===== config.mk =====
export PLATFORM = ihp-sg13g2
export DESIGN_NAME = mux_n_pipe
export DESIGN_NICKNAME = d
export VERILOG_FILES = /design/src/rtl/mux_pkg.sv /design/src/rtl/mux_n_comb.sv /design/src/rtl/mux_n_pipe.sv
export SDC_FILE = /design/constraint.sdc
export NUM_CORES = 1
export LEC_CHECK = 0
export BUFFER_PORTS_ARGS = -buffer_cell sg13g2_buf_2
export CAP_MARGIN = 20
export CORE_MARGIN = 20
export CORE_UTILIZATION = 28
export DETAILED_ROUTE_END_ITERATION = 16
export GPL_TIMING_DRIVEN = 0
export PLACE_DENSITY = 0.58
export SYNTH_ARGS = -nofsm -noshare
export SYNTH_HDL_FRONTEND = slang
export SYNTH_SLANG_ARGS = --single-unit

===== constraint.sdc =====
create_clock -name clk_i -period 2 [get_ports clk_i]
set_input_delay 0.2 -clock clk_i [delete_from_list [all_inputs] [get_ports clk_i]]
set_output_delay 0.2 -clock clk_i [all_outputs]
set_load 0.05 [all_outputs]

===== src/rtl/mux_pkg.sv =====
// Shared constants for the operand-forwarding selectors.
// Holds the forwarding select encodings and the default data width.
package mux_pkg;

    localparam int DATA_W = 32;

    typedef enum logic [1:0] {
        FWD_RF    = 2'd0,
        FWD_WB    = 2'd1,
        FWD_EXMEM = 2'd2,
        FWD_IMM   = 2'd3
    } fwd_sel_e;

endpackage


===== src/rtl/mux_n_comb.sv =====
// Purely combinational N:1 selector over a packed bus.
// Also flags whether the select index addresses a real input.
module mux_n_comb
    import mux_pkg::*;
#(
    parameter  int WIDTH = DATA_W,
    parameter  int N     = 4,
    localparam int SEL_W = $clog2(N)
) (
    input  logic [N*WIDTH-1:0] data_i,
    input  logic [SEL_W-1:0]   select_i,
    output logic [WIDTH-1:0]   data_o,
    output logic               in_range_o
);

    // One extra bit so that N itself is representable when N is a power of two.
    localparam logic [SEL_W:0] N_L = (SEL_W + 1)'(N);

    assign in_range_o = ({1'b0, select_i} < N_L);

    // An unknown or out-of-range index matches nothing and yields zero.
    always_comb begin
        data_o = '0;
        for (int k = 0; k < N; k++) begin
            if (select_i == SEL_W'(k)) begin
                data_o = data_i[k*WIDTH +: WIDTH];
            end
        end
    end

endmodule


===== src/rtl/mux_n_pipe.sv =====
// ID/EX operand selector: N:1 select followed by one register stage with
// valid tracking, stall (hold), flush (bubble) and a sticky range error.
module mux_n_pipe
    import mux_pkg::*;
#(
    parameter  int WIDTH = DATA_W,
    parameter  int N     = 4,
    localparam int SEL_W = $clog2(N)
) (
    input  logic               clk_i,
    input  logic               rst_i,
    input  logic [N*WIDTH-1:0] data_i,
    input  logic [SEL_W-1:0]   select_i,
    input  logic               valid_i,
    input  logic               stall_i,
    input  logic               flush_i,
    output logic [WIDTH-1:0]   data_o,
    output logic               valid_o,
    output logic               sel_err_o
);

    logic [WIDTH-1:0] sel_data;
    logic             in_range;

    mux_n_comb #(
        .WIDTH (WIDTH),
        .N     (N)
    ) u_mux (
        .data_i     (data_i),
        .select_i   (select_i),
        .data_o     (sel_data),
        .in_range_o (in_range)
    );

    // Flush beats stall; gating on valid_i keeps an unknown select off data_o.
    always_ff @(posedge clk_i or posedge rst_i) begin
        if (rst_i) begin
            data_o    <= '0;
            valid_o   <= 1'b0;
            sel_err_o <= 1'b0;
        end else if (flush_i) begin
            data_o  <= '0;
            valid_o <= 1'b0;
        end else if (!stall_i) begin
            valid_o <= valid_i;
            if (valid_i && in_range) begin
                data_o <= sel_data;
            end else begin
                data_o <= '0;
            end
            if (valid_i && !in_range) begin
                sel_err_o <= 1'b1;
            end
        end
    end

endmodule

# Word level (Yosys, flattened, before mapping)
# Index checks and enable logic that the tools add are counted.
[word_totals]
ff_bits = 33
in_bits = 135
word_cells = 16
[classes]
n_eq_ne = 4
n_mux = 9
reduce_logical = 1
[op_table]
columns = ["cell", "n"]
rows = [
  ["2-to-1 mux 32 bit", 7],
  ["== test 2 bit, second input constant", 2],
  ["== test 2 x 1 -> 1 bit, second input constant", 1],
  ["zero test 2 bit", 1],
  ["2-to-1 mux 1 bit", 2],
  ["inequality test 2 x 1 -> 1 bit, second input constant", 1],
]

# Depth between registers and ports, before layout
[logic_depth]
ltp_word = 8
mapped_depth = 5
ltp_nobuf = 3

# Hierarchy
# A second synthesis with hierarchy kept.
[hier_totals]
hier_cells = 196
hier_area_um2 = 4458.6
[by_module_without_submodules]
columns = ["module", "instances", "cells_each", "area_each_um2", "seq_area_each_um2"]
rows = [
  ["mux_n_pipe", 1, 154, 2923.6, 1665.6],
  ["mux_n_comb", 1, 42, 1535.0, 0.0],
]

# Worst setup path before layout
# No wires, ideal clock.
[synth_timing]
path_type = "input -> register"
from = "input port select_i[1]"
to = "register data_o[0]"
setup_ns = 0.125
arrival_time_ns = 0.607
t_required_ns = 1.875
setup_slack_ns = 1.268
stages = 5
path_buffers = 2
cell_sequence = "buf_16 buf_16 mux2_1 nand3_1 nand3_1"
[synth_via]
elab_chain_len = 8
word_cells_on_any_way = 11
cone_classes = "3 x eq/ne; 7 x mux; 1 x reduce/logical"
[synth_rtl]
columns = ["element", "line", "source"]
rows = [
  ["from (decl)", "mux_n_pipe.sv:13", "input logic [SEL_W-1:0] select_i,"],
  ["zero test 2 bit", "mux_n_comb.sv:25", "if (select_i == SEL_W'(k)) begin"],
  ["2-to-1 mux 32 bit (3 in a row)", "mux_n_comb.sv:25", ""],
  ["2-to-1 mux 32 bit (*)", "mux_n_comb.sv:25", ""],
  ["2-to-1 mux 32 bit (*)", "mux_n_pipe.sv:46", "if (valid_i && in_range) begin"],
  ["2-to-1 mux 32 bit (*)", "mux_n_pipe.sv:44", "end else if (!stall_i) begin"],
  ["2-to-1 mux 32 bit (*)", "mux_n_pipe.sv:41", "end else if (flush_i) begin"],
  ["to (signal assigned)", "mux_n_pipe.sv:47", "data_o <= sel_data;"],
  ["to (decl)", "mux_n_pipe.sv:17", "output logic [WIDTH-1:0] data_o,"],
]
# Every way passes the cells marked *; elsewhere a longest branch is shown, timed or not. The select of a mux whose other input is x is not followed.
# A chain may end at the register's enable or synchronous reset.

# Worst setup path after layout
[layout_timing]
from = "input port select_i[1]"
to = "register data_o[12]"
# The elaborated chain is that of the path after synthesis.

==> results.txt <==
* Run status: complete, no violations
- STA puts the critical path data required time at 2.11 ns.
- The finished layout holds 467 standard cells, fillers aside.
- The longest clock path from root to sink contains 2 buffers.
- Netlist area before placement: 4590 µm²
- The library cells used most frequently in the layout, excluding fill and tap cells, are 169 x sg13g2_buf_2, 96 x sg13g2_nand3_1, 60 x sg13g2_mux2_1, 33 x sg13g2_dfrbpq_1, 32 x sg13g2_nand2_1.
- Once routing completed, OpenROAD measured the worst setup slack at 0.731 ns.
- The startpoint identified for the worst register-to-register timing path is data_o[20]$_DFFE_PP0P_.
- Once the clock tree was built, the setup fixing pass inserted 0 buffers.
* CP Max Fanout: 8
- The floorplan step defined a core boundary enclosing 15,900 µm².
- Derived from the worst setup path, the maximum achievable clock frequency is 788 MHz.
* Final cell utilization of the core: 40.6%
- The wire-length estimate of the detail-placed layout is 12,600 µm.
- Entering global routing, the biggest net connects 9 pins.
- Pin placement for this block handled 169 I/O pins.
* Period utilisation layout: 63.4%
* Peak ir drop on the vdd network: 4.72 mV
- CTS tree: built
* Sum of negative setup slack: 0 ns
- Cell area power density: 261 nW/µm²
- Number of clock sinks: 33
- The congestion estimate from routability-driven global placement came to 0.576.
- Total number of vias: 2,480
- Worst slack at placement: 0.453 ns
- The library cell used most frequently in the layout, excluding fill and tap cells, is sg13g2_buf_2.
- After detailed routing, the number of remaining DRC violations is 0.
* Initial antenna violation count: 0
- Die H: 168 µm
- In this run the number of H-tree levels came out at 3.
- Number of well taps: 0
* Detailed router's first-iteration violation count: 78
- Die Area: 28,200 µm²
- The initialized floorplan defines 33 standard-cell rows.
* Worst Skew: 0 ns
* Pre-Repair DR Iteration Count: 4
* Startpoint kind of the worst setup timing path: primary input
- Global routing used 7.05% of the available tracks across all layers.
* Library cell occupying the most area in the post-synthesis netlist: sg13g2_dfrbpq_1
* Capturing instance or port of the critical path: data_o[12]$_DFFE_PP0P_
- ANT nets after route: 0
* Total clock buffers created by CTS: 9
* Critical path origin: select_i[1]
- Synth area leaders: sg13g2_dfrbpq_1 35%, sg13g2_mux2_1 24%, sg13g2_nand3_1 19%
- Avg Vias per Cell: 5.31
- Logic depth of the worst register-to-register path: 2
- Number of max-fanout violations in the final report: 0
* Final number of hold-violating endpoints: 0
- Global routing finished with a remaining overflow of 0.
- Data arrival time of the critical path: 1.37 ns
* Root cell of the clock tree: sg13g2_buf_4
- Endpoint of the lowest-slack register-to-register path: data_o[20]$_DFFE_PP0P_
- The number of gates resized after CTS was 0.
- Including well taps, the total number of placed cells is 451.
- Setup violations remaining at the end of the flow were counted as 0.
- # fillers: 1,044
* Antenna cells: 0
- Setup repair after global routing missed its margin: no
- Fraction of synthesized cell area taken by the top area cell type: 35.2%
- Max-cap viol count: 0
- Number of synthesized register bits: 33
- Worst setup EP type: flip-flop
- For the pin with the worst max-slew slack, the measured transition is 0.461 ns.
- Worst hold-check path type: primary input to flip-flop
- Wire length of the first global-routing pass: 21,400 µm
- Synthesis produced a netlist whose cell count is 257.
- Across all register-to-register paths, the minimum setup slack is 1.57 ns.
- Die X-Extent: 168 µm
- Clock period minus worst slack: 1.27 ns
- Count of distinct cell types in the synthesized netlist: 16
* Pins over their slew limit: 0
- Synthesis warning total: 1
* Initial core utilization: 28.8%
- For this block, the routed nets add up to 14,400 µm of wire.
- The later pin in the worst-skew pair is clocked with a latency of 0.23 ns.
- Number of global-route vias before repair: 2,794
- Fraction of final layout cells sized beyond drive strength 1: 44.1%
* Path type of the worst setup path: primary input to flip-flop
* CTS hold repair buffers: 0
* Sequential area share after synthesis: 35.2%
* Clock-pin slew reported for the worst setup and hold paths after clock tree synthesis: 0.04 ns
* Pleak: 633 nW
* Headroom to the max-slew limit: 81.6%
- Synth-to-layout area growth: 40.9%
- Port Buf Inserts: 166
- Mapped Avg Cell Area: 17.9 µm²
- The final layout contains 597 nets.
- Average detailed-routed wire length per instance: 30.8 µm
* Post-synthesis net count: 392
==> stage by stage <==
stage | area (µm²) | hold WS [ns] | total power [mW]
4_1_cts | 6470 | 0.118 | 1.70
3_5_place_dp | 6300 | 0.306 | 1.35
3_3_place_gp | 6090 | 0.300 | 1.33
6_report | 6470 | 0.124 | 1.69
2_1_floorplan | 4590 | 0.256 | 1.19
5_1_grt | 6470 | 0.101 | 1.76
==> layer usage <==
layer / wire (µm) / vias to the layer above / global-route usage (%)
Metal1: - / 1359 / -
Metal2: 7810 / 1097 / 17.9
Metal5: 0 / - / 0
Metal3: 6380 / 24 / 11.1
Metal4: 212 / 0 / 0
==> registers in the layout, indices dropped and copies added (netlist names) <==
name	count
data_o	32
valid_o	1
==> how the worst min path moves through the flow <==
stage,slack (ns),to,from,cells past startpoint
2_1_floorplan,0.26,valid_o$_DFFE_PP0P_,flush_i,1
3_3_place_gp,0.30,data_o[20]$_DFFE_PP0P_,data_o[20]$_DFFE_PP0P_,2
3_5_place_dp,0.31,data_o[19]$_DFFE_PP0P_,data_o[19]$_DFFE_PP0P_,2
4_1_cts,0.12,valid_o$_DFFE_PP0P_,flush_i,2
5_1_grt,0.10,valid_o$_DFFE_PP0P_,flush_i,2
6_report,0.12,valid_o$_DFFE_PP0P_,flush_i,2
==> cells by family after synthesis <==
family                 Yosys count  synth area share, %
and+or+nand+nor                133                 25.3
other                            1                0.158
buffers and inverters           25                 13.7
DFF                             33                 35.2
AOI/OAI and AO/OA                1                0.198
muxes                           64                 25.5
==> power breakdown <==
part | internal, mW | switching, mW
clock | 0.175 | 0.173
sequential | 0.931 | 0.00950
combinational | 0.214 | 0.183
total | 1.32 | 0.366
==> final cells by class <==
type / count / area (µm²) / share of cell area [%]
clock inverter: 7 / 38.1 / 0.589
inverter: 1 / 5.44 / 0.0842
sequential: 33 / 1620 / 25.0
buffer: 24 / 622 / 9.62
tie: 1 / 7.26 / 0.112
multi-input combinational: 198 / 2340 / 36.1
timing repair buffer: 194 / 1710 / 26.4
clock buffer: 9 / 131 / 2.02
==> cells in the mapped netlist <==
cell type	n
sg13g2_a21oi_1	1
sg13g2_buf_1	1
sg13g2_buf_16	7
sg13g2_buf_2	3
sg13g2_buf_4	4
sg13g2_buf_8	9
sg13g2_dfrbpq_1	33
sg13g2_inv_1	1
sg13g2_mux2_1	60
sg13g2_mux2_2	4
sg13g2_nand2_1	32
sg13g2_nand3_1	96
sg13g2_nor2_1	1
sg13g2_nor2_2	1
sg13g2_nor2b_2	3
sg13g2_tielo	1
==> critical path, stage by stage <==
cell and delay [ns]:
sg13g2_buf_16 0.06, sg13g2_buf_1 0.37, sg13g2_buf_16 0.18, sg13g2_buf_1 0.21, sg13g2_mux2_1 0.22, sg13g2_nand3_1 0.05, sg13g2_nand3_1 0.08
Note: power is estimated with default switching activity, not from simulation.
